File: config.mk
export PLATFORM = ihp-sg13g2
export DESIGN_NAME = fetch_queue
export DESIGN_NICKNAME = d
export VERILOG_FILES = /design/src/rtl/fetch_queue.sv
export SDC_FILE = /design/constraint.sdc
export NUM_CORES = 1
export LEC_CHECK = 0
export BUFFER_PORTS_ARGS = -buffer_cell sg13g2_buf_4
export CAP_MARGIN = 10
export CORE_ASPECT_RATIO = 1.1
export CORE_MARGIN = 20
export CORE_UTILIZATION = 60
export CTS_BUF_LIST = sg13g2_buf_16
export DETAILED_ROUTE_END_ITERATION = 6
export GPL_ROUTABILITY_DRIVEN = 0
export PLACE_DENSITY = 0.82
export SLEW_MARGIN = 20
export SYNTH_ARGS = -nofsm -noshare
export SYNTH_HDL_FRONTEND = slang
export SYNTH_SLANG_ARGS = --single-unit
File: constraint.sdc
create_clock -name clk -period 5.6 [get_ports clk]
set_clock_uncertainty 0.1 [all_clocks]
set_input_delay 0.84 -clock clk [delete_from_list [all_inputs] [get_ports clk]]
set_output_delay 0.84 -clock clk [all_outputs]
set_load 0.02 [all_outputs]
File: src/rtl/fetch_queue.sv
// Instruction-fetch front end: PC generator, credit-limited IM request channel and prefetch FIFO.
// Define FETCH_PERF_EN to add the perf_fetched / perf_dropped counters.
module fetch_queue #(
    parameter int unsigned DEPTH     = 4,
    parameter int unsigned MAX_OUTST = 2,
    parameter logic [31:0] RESET_PC  = 32'h0
) (
    input  logic        clk,
    input  logic        rst,
    input  logic        redirect,
    input  logic [31:0] redirect_pc,
    output logic        im_req_valid,
    input  logic        im_req_ready,
    output logic [31:0] im_addr,
    input  logic        im_rsp_valid,
    input  logic [31:0] im_rsp_data,
    output logic        out_valid,
    input  logic        out_ready,
    output logic [31:0] out_instr,
    output logic [31:0] out_pc,
`ifdef FETCH_PERF_EN
    output logic [31:0] perf_fetched,
    output logic [31:0] perf_dropped,
`endif
    output logic [31:0] out_pc_add4
);

    localparam int PW = $clog2(DEPTH);
    localparam int CW = $clog2(DEPTH + 1);
    localparam int OW = $clog2(MAX_OUTST + 1) + 1;

    logic [31:0]   pc;
    logic [31:0]   rsp_pc;
    logic [31:0]   instr_mem [DEPTH];
    logic [31:0]   pc_mem    [DEPTH];
    logic [PW-1:0] wr_ptr;
    logic [PW-1:0] rd_ptr;
    logic [CW-1:0] count;
    logic [OW-1:0] live;
    logic [OW-1:0] drop;
    logic [OW-1:0] inflight;
    logic          has_entry;
    logic          issue_ok;
    logic          req_fire;
    logic          rsp_keep;
    logic          rsp_drop;
    logic          rsp_any;
    logic          pop;

    // Credit check ignores a same-cycle pop so the FIFO can never be overrun.
    assign inflight  = live + drop;
    assign has_entry = (count != '0);
    assign issue_ok  = (int'(inflight) < int'(MAX_OUTST)) &&
                       (int'(count) + int'(live) < int'(DEPTH));

    assign im_req_valid = rst && !redirect && issue_ok;
    assign im_addr      = pc;
    assign req_fire     = im_req_valid && im_req_ready;

    assign rsp_drop = im_rsp_valid && (drop != '0);
    assign rsp_keep = im_rsp_valid && (drop == '0) && (live != '0);
    assign rsp_any  = im_rsp_valid && (inflight != '0);

    assign out_valid   = has_entry && !redirect;
    assign pop         = out_valid && out_ready;
    assign out_instr   = has_entry ? instr_mem[rd_ptr] : '0;
    assign out_pc      = has_entry ? pc_mem[rd_ptr] : '0;
    assign out_pc_add4 = has_entry ? pc_mem[rd_ptr] + 32'd4 : '0;

    // Redirect outranks everything: responses still in flight become drops.
    always_ff @(posedge clk) begin
        if (!rst) begin
            pc     <= RESET_PC;
            rsp_pc <= RESET_PC;
            wr_ptr <= '0;
            rd_ptr <= '0;
            count  <= '0;
            live   <= '0;
            drop   <= '0;
        end else if (redirect) begin
            pc     <= redirect_pc & ~32'h3;
            rsp_pc <= redirect_pc & ~32'h3;
            wr_ptr <= '0;
            rd_ptr <= '0;
            count  <= '0;
            live   <= '0;
            drop   <= inflight - OW'(rsp_any);
        end else begin
            if (req_fire) pc <= pc + 32'd4;
            if (rsp_keep) rsp_pc <= rsp_pc + 32'd4;
            wr_ptr <= wr_ptr + PW'(rsp_keep);
            rd_ptr <= rd_ptr + PW'(pop);
            count  <= count + CW'(rsp_keep) - CW'(pop);
            live   <= live + OW'(req_fire) - OW'(rsp_keep);
            drop   <= drop - OW'(rsp_drop);
        end
    end

    always_ff @(posedge clk) begin
        if (rst && !redirect && rsp_keep) begin
            instr_mem[wr_ptr] <= im_rsp_data;
            pc_mem[wr_ptr]    <= rsp_pc;
        end
    end

    always_ff @(posedge clk) begin
        if (rst && !redirect && rsp_keep) begin
            assert (count != CW'(DEPTH));
        end
    end

`ifdef FETCH_PERF_EN
    always_ff @(posedge clk) begin
        if (!rst) begin
            perf_fetched <= '0;
            perf_dropped <= '0;
        end else begin
            if (pop) perf_fetched <= perf_fetched + 32'd1;
            if (redirect ? rsp_any : rsp_drop) perf_dropped <= perf_dropped + 32'd1;
        end
    end
`endif

endmodule
### Word level (Yosys, flattened, before mapping)

Memory sizes are Yosys's and may differ from the RTL's. A register that Yosys moved wholly into a read port is not among the register bits.
Index checks and enable logic that the tools add are counted.

* bits in registers: 77
* memory bits (writable): 256
* bits of input ports: 70
* output and inout port bits: 130
* word-level logic and storage cells: 59
* memories kept: 2

* $add $sub $neg: 13
* $lt $le $gt $ge: 2
* multiplexer cells: 12
* bitwise logic cells: 1
* reduce and logical (&&, ||, !) cells: 20

Memories
* instr_mem: depth 4, bits a word 32, read ports 1, clocked after memory_dff 1, write ports 1, RTL line 34 `logic [31:0] instr_mem [DEPTH];`
* pc_mem: depth 4, bits a word 32, read ports 1, clocked after memory_dff 1, write ports 1, RTL line 35 `logic [31:0] pc_mem [DEPTH];`

Operator list (count)
* $mux 32: 7
* $add 32x3->32 const B: 3
* $reduce_bool 3->1: 4
* $sub 3x1->3: 4
* $logic_and 1x1->1: 11
* $add 3x1->3: 2
* $add 2x1->2: 2
* $add 3x3->4: 1
* $lt 4x3->1 const B: 1
* $mux 2: 2
* $reduce_bool 2->1: 2
* $add 3x3->3: 1
* $logic_not 3->1: 1
* $lt 3x2->1 const B: 1
* $mux 3: 1
* $mux 1: 2
* $reduce_or 2->1: 1
* $logic_not 1->1: 1
* $not 1->1: 1

### Depth between registers and ports, before layout

Gate-level depths: netlist of run 1.

* word-level depth: 7
* depth in mapped cells: 12
* mapped depth without buffers: 7

### Worst setup path after synthesis of run 1

Ideal clock, no wire load.

* path kind: register -> output
* start point: register, netlist name rd_ptr[0]
* end point: output port out_pc_add4[28]
* data arrival time: 1.528 ns
* required time: 4.660 ns
* slack: 3.132 ns
* stages on the path, launching flop included: 12
* buffers on the path: 4
* cell sequence: dfrbpq_1 buf_16 mux4_1 buf_4 and4_1 buf_2 and4_1 and4_1 buf_4 nand3b_1 xor2_1 nor2_1

RTL lines
* end, declared: RTL line 25 `output logic [31:0] out_pc_add4`

==> results of run 1 <==
[routing by layer]
layer | vias to the layer above | global-route usage (%) | routed length (µm)
Metal2 | 5032 | 25.10 | 29190
Metal5 | - | 0 | 14
Metal1 | 5898 | - | -
Metal3 | 180 | 16.19 | 24220
Metal4 | 2 | 0.1050 | 1103
[worst paths after layout]
kind	end	slack (ns)	from
worst min register to register	pc_mem[3][18]	0.19	pc_mem[3][18]
worst max-delay path	out_pc_add4[26]	1.86	rd_ptr[0]
worst min-delay path	pc_mem[3][18]	0.19	pc_mem[3][18]
worst max register to register	instr_mem[0][0]	3.16	drop[1]
[registers in the layout, summed over array words and instances, names as in the netlist]
signal,flops
wr_ptr,2
live,3
count,3
im_addr,30
drop,3
rd_ptr,2
pc_mem,120
instr_mem,128
rsp_pc,30
[critical path, stage by stage, from the launching register on]
cell	delay [ns]
dfrbpq_1	0.31
buf_1	0.31
buf_1	0.42
mux4_1	0.39
and3_1	0.18
and4_1	0.23
and4_1	0.26
nand3_1	0.13
xor2_1	0.12
nor2_1	0.07
buf_4	0.11
[placed cells by master (no fill, tap or decap), types with 39 or more instances in the layout]
cell type	n
buf_16	58
dfrbpq_1	321
buf_4	191
a21oi_1	59
mux4_1	62
xnor2_1	39
mux2_1	249
nand2_1	70
nor2b_1	73
buf_1	107
o21ai_1	57
tiehi	321
nor2_1	74
[cell families after synthesis]
group,after synthesis,synth area share (%)
simple gates,367,10.93
flops,321,52.15
mux,311,22.82
buf+inv,188,5.951
compound gates,139,4.440
xor+xnor,76,3.659
other cells,2,0.04814
[layout make-up]
| type | count | area share [%] |
|---|---|---|
| Clock buffer | 58 | 7.103 |
| Clock inverter | 1 | 0.01470 |
| Inverter | 23 | 0.3429 |
| Multi-Input combinational cell | 893 | 34.07 |
| Sequential cell | 321 | 42.46 |
| Tie cell | 327 | 6.407 |
| Timing Repair Buffer | 299 | 9.606 |
[synthesized netlist by cell type (all sizes together)]
cell type	n	area [µm²]
dfrbpq	321	15730
mux2	249	4518
buf	165	1667
nor2	76	558.8
nor2b	73	662.3
nand2	71	518.9
mux4	62	2362
a21oi	59	535.2
o21ai	57	517.1
xnor2	39	566.1
xor2	37	537.1
nand3	30	272.2
and2	29	264.9
inv	23	127.0
nor3	21	197.8
and4	15	217.7
and3	14	177.8
nand4	12	130.6
a22oi	10	108.5
nand2b	9	81.65
a221oi	7	101.6
a21o	6	76.20
or2	5	45.36
nor4	4	65.32
or3	4	50.80
nand3b	3	38.10
or4	1	14.52
tiehi	1	7.258
tielo	1	7.258
[power breakdown]
| group | internal, mW | switching [mW] | total, mW |
|---|---|---|---|
| logic | 0.135 | 0.118 | 0.253 |
| clock network | 1.50 | 0.697 | 2.20 |
| registers | 3.20 | 0.0418 | 3.25 |
[stage by stage]
step	area, µm²	cells
after floorplan	32510	1729
after global placement	34400	1863
after detailed placement	34400	1863
after CTS	37040	1922
after global routing	37040	1922
final	37040	1922
==> run_results.csv, run 1 <==
group,metric,value,unit
cts,ctsHoldBuffers,0,
sta,slew_headroom,81.56,%
route,drc,0,
floorplanning,rows,61,
cts,clock_path_buffers,3,
yosys,synthDistinctLibCells,39,
global_routing,grt_use_total,10.11,%
global_routing,grt_pass1_vias,11870,
route,wirelength,54540,µm
route,dr.pass1.iters,5,
sta,finalSetupViolCount,0,
cts,postCtsSetupRepairBufs,0,
route,post_drt_wl_per_cell,28.37,µm
sta,drv_fanout,0,
cts,cts_buffers,50,
final_layout,insertedDiodeCount,0,
yosys,ys_ff_latch,321,
final_layout,fin_nets,1985,
sta,grt_setup_unrepaired,"no",
final_layout,multiInputGateArea,0.01262,mm²
sta,timing.setup.tns,0,ns
outcome,status,"complete, no violations",
global_routing,overflow,0,
power_and_ir_drop,p_leak,1039,nW
floorplanning,start_util,61.36,%
floorplanning,die_area,0.06981,mm²
job,maxCapViolations,0,
min_path,hold_class,"reg2reg",
floorplanning,taps,0,
power_and_ir_drop,vdd_drop_max,6062,µV
final_layout,seq_area,0.01573,mm²
setup_path,worstSetupEndpointType,"output port",
setup_path,crit_type,"reg2out",
sta,post-route-period-util,66.85,%
setup_path,cp_max_fo,8,
setup_path,cp-start-kind,"flop",
final_layout,drive_gt1_share,13.42,%
global_routing,grt_max_degree,9,
placed_design,dpl_worst_slack,2.132,ns
placed_design,io_buffers,191,
yosys,synth_cells,1404,
sta,whs,0.1892,ns
final_layout,areaGrowthSynthToFinish,22.84,%
cts,clockRootBuffer,"buf_16",
placed_design,place_hpwl,41910,µm
yosys,yosysWarnings,1,
sta,slew_violations,0,
route,viasPerCell,5.781,
cts,ctsHtreeMaxLevel,3,
setup_path,required,4.66,ns
route,ant_nets,0,
final_layout,fill_cells,1926,
floorplanning,fp.coreArea,0.04914,mm²
cts,cts.repair.resized,0,
route,vias,11110,
sta,max_freq,0.2671,GHz
sta,max_slew.worst_pin.slew,0.4623,ns
global_routing,grt_pass1_wl,84280,µm
yosys,syn_area_per_cell,21.48,µm²
global_routing,antenna_found_initial,0,
setup_path,arrival,2.80,ns
yosys,syn-cell-area,0.03015,mm²
power_and_ir_drop,power_density,153.9,mW/mm²
floorplanning,die_x,253.7,µm
cts,cts.clk_slew.worst_paths,0.02,ns
min_path,hold_depth,2,
yosys,synth_seq_area_share,52.15,%
setup_path,worst-r2r-cell-count,8,
sta,hold_viol,0,
route,drt_iter0_markers,448,
final_layout,final_core_util,75.37,%
cts,clk_latency,0.27,ns
cts,clock_sinks,321,
floorplanning,die_h,275.1,µm
cts,cts_tree,"built",
floorplanning,io_pins,200,
power_and_ir_drop,total_power,5.700,mW
sta,worst_slack,1.857,ns
sta,post-route-min-period,3.743,ns
Power figures use the tool's default switching activity.
==> run 2, diff against run 1 <==
ABC_AREA = 1   (was unset)
CORE_UTILIZATION = 59   (was 60)
PLACE_DENSITY = 0.81   (was 0.82)
clock period = 3.63 ns   (was 5.6 ns; I/O delays follow)
==> run 2 against run 1 <==
  * Critical path depth grew 14
  * Final area up 3.4%
  * Cell count up 40%
  * Via count up 38%
  * Clock power is 55% higher
  * Sequential share of layout area fell by 1.4 points
  * Setup slack worse by 1.8 ns
  * Clock-buffer cell count stayed put
  * Largest cell class unchanged
==> run_results.csv, run 2 <==
group,metric,value,unit
power_and_ir_drop,p_leak,1007,nW
final_layout,fin_area,0.03830,mm²
setup_path,cp_max_fo,6,
setup_path,slowest_delay,0.24,ns
sta,post-route-period-util,98.32,%
sta,slew_violations,0,
setup_path,worstSetupEndpointType,"output port",
route,route.metal4.wl,3543,µm
yosys,synthDistinctLibCells,36,
sta,drv_fanout,0,
floorplanning,die_x,255.7,µm
final_layout,final_common_cell,"nand2_1",
outcome,status,"complete, no violations",
cts,cts_tree,"built",
job,maxCapViolations,0,
final_layout,final_core_util,75.99,%
sta,finalSetupViolCount,0,
yosys,synth_top_area_share,52.09,%
yosys,synth_seq_area_share,52.09,%
floorplanning,die_h,277.2,µm
route,vias,15350,
sta,slew_headroom,78.81,%
route,viasPerCell,5.720,
setup_path,cpMaxStageDelayCell,"dfrbpq_2",
floorplanning,rows,62,
power_and_ir_drop,power_density,229.5,mW/mm²
route,drt_iter0_markers,869,
yosys,synth_xor_area_share,0.9617,%
floorplanning,fp.coreArea,0.05040,mm²
route,dr.pass1.iters,5,
final_layout,drive_gt1_share,11.62,%
setup_path,required,2.99,ns
floorplanning,io_pins,200,
placed_design,placed_area,0.03542,mm²
route,wl_metal3,26170,µm
global_routing,grt_max_degree,9,
global_routing,overflow,0,
sta,grt_setup_unrepaired,"yes",
yosys,synth_comb_area_leader,"simple AND/OR/NAND/NOR gates",
sta,max_freq,0.2802,GHz
yosys,ys_ff_latch,321,
min_path,min_from,"instr_mem[1][16]",
cts,cts.clk_slew.worst_paths,0.02,ns
yosys,syn-cell-area,0.03019,mm²
final_layout,areaGrowthSynthToFinish,26.86,%
yosys,yosysMostFrequentCell,"nand2_1",
yosys,synth-compound-area-share,17.96,%
setup_path,crit_chain,"buf_8 > nand2_1 > nand3_1 > nand2_2 > nor2_2 > nand2_2 > nor2_2 > nand2b_2 > nor2_2 > nand2b_2 > nor2_2 > nand2b_2 > nor2_2 > nand2b_2 > nor2_2 > nand2_2 > nor3_2 > nand4_1 > nor2_2 > nand3_1 > nor3_2 > buf_1 > mux2_1 > buf_4",
yosys,ys.flop_type,"dfrbpq_1",
floorplanning,taps,0,
yosys,synth_cells,2054,
placed_design,io_buffers,191,
final_layout,top_regs,"instr_mem (128), pc_mem (120)",
placed_design,place_hpwl,50040,µm
global_routing,grt_pass1_vias,15050,
final_layout,largest_reg_flops,128,
final_layout,mostFrequentLayoutCells,"407 x nand2_1, 326 x o21ai_1, 321 x tiehi",
min_path,hold_class,"reg2reg",
final_layout,top_register,"instr_mem",
cts,ctsHoldBuffers,0,
sta,post-route-min-period,3.569,ns
cts,ctsHtreeMaxLevel,3,
setup_path,arrival,2.92,ns
setup_path,reg2reg_from,"rsp_pc[4]",
setup_path,setup.reg_to_reg.worst_slack,0.61,ns
min_path,worstHoldEndpoint,"instr_mem[1][16]",
yosys,muxShareOfSynthArea,0.1202,%
setup_path,cp-start-kind,"flop",
setup_path,worst-r2r-cell-count,16,
power_and_ir_drop,vdd_drop_max,5410,µV
setup_path,regToRegEndpoint,"rsp_pc[30]",
cts,cts_buffers,50,
global_routing,grt_pass1_wl,100400,µm
yosys,yosys.area_share.simple,20.72,%
yosys,syn_area_per_cell,14.70,µm²
sta,max_slew.worst_pin.slew,0.5314,ns
route,drc,0,
final_layout,fin_nets,2747,
route,ant_nets,0,
cts,clock_sinks,321,
floorplanning,die_area,0.07088,mm²
route,wirelength,64290,µm
min_path,hold_depth,2,
setup_path,crit_type,"reg2out",
yosys,yosysWarnings,1,
cts,clock_path_buffers,3,
yosys,yosysTopAreaCell,"dfrbpq_1",
final_layout,insertedDiodeCount,0,
cts,clockRootBuffer,"buf_16",
sta,hold_viol,0,
setup_path,cp_common_cell,"nor2_2",
global_routing,grt_use_total,11.72,%
route,post_drt_wl_per_cell,23.95,µm
yosys,synth_common_cells,"410 x nand2_1, 326 x o21ai_1, 321 x dfrbpq_1",
floorplanning,start_util,59.90,%
cts,clk_latency,0.27,ns
global_routing,antenna_found_initial,0,
route,routedLengthmetal2,34520,µm
yosys,synthTopCellsByArea,"dfrbpq_1 52%, nand2_1 9.9%, o21ai_1 9.8%, a21oi_1 6.3%, buf_1 3.7%",
## run 2: layout make-up
class / instances / area [µm²]
timing repair buffer: 416 / 4463
fill: 2228 / 12100
clock buffer: 58 / 2631
inverter: 191 / 1060
multi-input combinational: 1370 / 12030
sequential: 321 / 15730
tie: 327 / 2373
clock inverter: 1 / 5.443
## run 2: logic make-up (layout without fill, tap and decap cells)
| logic type | after synthesis | in the layout |
|---|---|---|
| DFF | 321 | 321 |
| and+or+nand+nor | 765 | 765 |
| muxes | 2 | 2 |
| other | 2 | 327 |
| buffers and inverters | 361 | 666 |
| xor gates and xnor gates | 20 | 20 |
| AOI/OAI and AO/OA | 583 | 583 |
## run 2: worst max-delay path, delay by kind of cell (launching register included)
kind / cells / cell delay [ns]
buffers and inverters: 3 / 0.31
muxes: 1 / 0.16
DFF: 1 / 0.24
and+or+nand+nor: 20 / 1.96
## run 2: metrics by stage
stage | worst slack (ns) | instances | TNS, ns | total power [mW] | hold slack, ns
detailed placement | 0.03409 | 2600 | 0 | 5.396 | 0.1789
CTS | 0.02038 | 2666 | 0 | 8.794 | 0.1873
floorplan | 0.7274 | 2379 | 0 | 5.248 | 0.1657
finish | 0.06107 | 2684 | 0 | 8.788 | 0.1842
global route | -0.1647 | 2684 | -1.043 | 8.980 | 0.1970
global placement | 0.1243 | 2600 | 0 | 5.380 | 0.1756
## run 2: what timing repair did
item | 4_1_cts | 5_1_grt
pin swaps | 5 | 18
endpoints found under the setup margin | 6 | 11
setup buffers | 7 | 19
resized for setup | 2 | 14
## run 2: how the worst max path moves through the flow
stage,to,start,slack (ns)
6_report,out_pc_add4[30],rd_ptr[0],0.06
5_1_grt,out_pc_add4[30],rd_ptr[0],-0.16
4_1_cts,out_pc_add4[31],rd_ptr[0],0.02
3_5_place_dp,out_pc_add4[31],rd_ptr[0],0.03
3_3_place_gp,out_pc_add4[31],rd_ptr[0],0.12
2_1_floorplan,out_pc_add4[31],rd_ptr[1],0.73
## run 2: layer usage
| layer | vias up | GRT usage [%] | part of all wire (%) |
|---|---|---|---|
| Metal1 | 7904 | - | - |
| Metal2 | 6939 | 30.78 | 54 |
| Metal3 | 502 | 16.92 | 41 |
| Metal4 | 8 | 0.7667 | 5.5 |
| Metal5 | - | 0 | 0.087 |
## run 2: where the power goes
part	internal, mW	total (mW)	switching (mW)
Sequential	4.94	4.98	0.0461
Combinational	0.149	0.391	0.241
Clock	2.32	3.41	1.09
==> run 3, diff against run 2 <==
ABC_AREA = 0   (was 1)
==> run 3 against run 2 <==
  * Via count is 27% lower
  * Die area about the same
  * Sequential cell count is the same
  * First-iteration DRC count shrank 43%
  * Critical endpoint is now out_pc_add4[31]
  * Largest cell class unchanged
==> run_results.csv, run 3 (same netlist as run 1, synthesis figures left out) <==
group,metric,value,unit
outcome,status,"complete, no violations",
sta,drv_fanout,0,
setup_path,required,2.99,ns
global_routing,antenna_found_initial,0,
power_and_ir_drop,combPwrFrac,4.4,%
final_layout,insertedDiodeCount,0,
power_and_ir_drop,clkPwrFrac,38.7,%
floorplanning,fp.coreArea,0.05040,mm²
final_layout,top_regs,"instr_mem (128), pc_mem (120)",
final_layout,largest_reg_flops,128,
floorplanning,io_pins,200,
global_routing,grt_pass1_wl,85020,µm
sta,grt_setup_unrepaired,"no",
setup_path,crit_chain,"buf_1 > buf_1 > mux4_1 > nand4_1 > nor2_2 > and4_1 > nand3_1 > xor2_1 > nor2_2 > buf_4",
cts,cts.clk_slew.worst_paths,0.03,ns
setup_path,worstSetupEndpointType,"output port",
cts,clock_sinks,321,
global_routing,grt_max_degree,9,
sta,finalSetupViolCount,0,
setup_path,setup.reg_to_reg.worst_slack,1.42,ns
sta,post-route-min-period,3.136,ns
final_layout,fin_nets,1993,
setup_path,cp-start-kind,"flop",
route,routedLengthmetal2,29730,µm
cts,ctsHtreeMaxLevel,3,
min_path,worstHoldEndpoint,"pc_mem[2][13]",
sta,timing.setup.tns,0,ns
floorplanning,die_x,255.6,µm
final_layout,areaGrowthSynthToFinish,23.06,%
cts,cts_tree,"built",
sta,post-route-period-util,86.38,%
min_path,hold_depth,2,
setup_path,startpoint,"rd_ptr[0]",
sta,max_slew.worst_pin.slew,0.6187,ns
power_and_ir_drop,vdd_drop_max,4020,µV
setup_path,slowest_delay,0.34,ns
setup_path,worst-r2r-cell-count,7,
power_and_ir_drop,intPower,7.471,mW
min_path,hold_class,"reg2reg",
sta,max_freq,0.3189,GHz
route,route.metal4.wl,989,µm
min_path,min_from,"pc_mem[2][13]",
floorplanning,die_area,0.07081,mm²
global_routing,grt_use_total,10.13,%
cts,clock_path_buffers,3,
cts,cts_buffers,50,
route,drt_iter0_markers,493,
setup_path,regToRegEndpoint,"instr_mem[0][10]",
route,vias,11150,
placed_design,io_buffers,191,
global_routing,overflow,0,
power_and_ir_drop,swShare,15.09,%
route,post_drt_wl_per_cell,28.35,µm
sta,slew_headroom,75.32,%
sta,slew_violations,0,
floorplanning,taps,0,
setup_path,arrival,2.49,ns
route,viasPerCell,5.779,
floorplanning,die_h,277.1,µm
floorplanning,start_util,59.83,%
setup_path,cp_max_fo,6,
final_layout,final_core_util,73.63,%
route,drc,0,
cts,clk_latency,0.27,ns
cts,postCtsSetupRepairBufs,0,
route,wirelength,54720,µm
power_and_ir_drop,p_leak,1122,nW
final_layout,mostFrequentLayoutCells,"321 x dfrbpq_1, 321 x tiehi, 249 x mux2_1",
setup_path,crit_type,"reg2out",
power_and_ir_drop,power_density,237.1,mW/mm²
final_layout,drive_gt1_share,13.63,%
power_and_ir_drop,p_switching,1.328,mW
route,top_layer,"Metal4",
power_and_ir_drop,p_seq_share,56.9,%
setup_path,reg2reg_from,"drop[0]",
placed_design,place_hpwl,42630,µm
cts,clockRootBuffer,"buf_16",
route,wl_metal3,24010,µm
route,dr.pass1.iters,4,
final_layout,top_register,"instr_mem",
floorplanning,rows,62,
global_routing,grt_pass1_vias,11890,
sta,hold_viol,0,
cts,cts.repair.resized,0,
setup_path,cpMaxStageDelayCell,"buf_1",
job,maxCapViolations,0,
cts,ctsHoldBuffers,0,
route,ant_nets,0,
run 3: cell count changes in the layout (fill, tap and decap cells not counted), sizes merged, moves of 31 or more:
| cell | before | now |
|---|---|---|
| mux4 | 0 | 62 |
| o21ai | 326 | 57 |
| xor2 | 6 | 37 |
| mux2 | 2 | 249 |
| buf | 474 | 365 |
| inv | 192 | 24 |
| nand2b | 84 | 9 |
| nand2 | 421 | 71 |
| nand3 | 109 | 30 |
| a21oi | 210 | 59 |
| nor2b | 17 | 73 |
run 3: layer usage:
layer | GRT usage [%] | vias to the layer above
Metal1 | - | 5934
Metal2 | 25.45 | 5034
Metal3 | 16.02 | 185
Metal4 | 0.02453 | 0
Metal5 | 0 | -
run 3: metrics by stage:
| step | setup slack, ns | power (mW) | instance area [µm²] | instances | hold slack (ns) |
|---|---|---|---|---|---|
| 2_1_floorplan | 1.458 | 5.297 | 32510 | 1729 | 0.1622 |
| 3_3_place_gp | 0.8094 | 5.409 | 34470 | 1871 | 0.1727 |
| 3_5_place_dp | 0.7712 | 5.424 | 34470 | 1871 | 0.1768 |
| 4_1_cts | 0.4556 | 8.812 | 37110 | 1930 | 0.1837 |
| 5_1_grt | 0.3268 | 8.984 | 37110 | 1930 | 0.2033 |
| 6_report | 0.4942 | 8.800 | 37110 | 1930 | 0.1858 |
run 3: area by class of cell:
class | count | area (µm²)
multi-input cells | 893 | 12620
clock buffers | 58 | 2631
inverters | 23 | 127.0
repair buffers | 307 | 3625
flip-flops and latches | 321 | 15730
fillers | 1985 | 13290
tie cells | 327 | 2373
clock inverters | 1 | 5.443
run 3: critical path: cells and delay by family, from the launching register on:
family	cells	cell delay, ns
XOR/XNOR	1	0.16
buffers and inverters	3	0.75
flip-flops	1	0.28
multiplexers	1	0.33
AND/OR/NAND/NOR	5	0.70
run 3: how the worst max path moves through the flow:
stage,slack (ns),end,cells after the start
4_1_cts,0.46,out_pc_add4[31],10
3_3_place_gp,0.81,out_pc_add4[31],10
5_1_grt,0.33,out_pc_add4[31],10
2_1_floorplan,1.46,out_pc_add4[28],11
3_5_place_dp,0.77,out_pc_add4[31],10
6_report,0.49,out_pc_add4[31],10
run 3: power groups by stage:
stage / logic (mW) / clock network, mW / registers (mW)
after global routing: 0.424 / 3.54 / 5.02
after detailed placement: 0.378 / 0 / 5.05
after global placement: 0.370 / 0 / 5.04
after CTS: 0.382 / 3.42 / 5.01
final: 0.388 / 3.40 / 5.01
after floorplan: 0.280 / 0 / 5.02
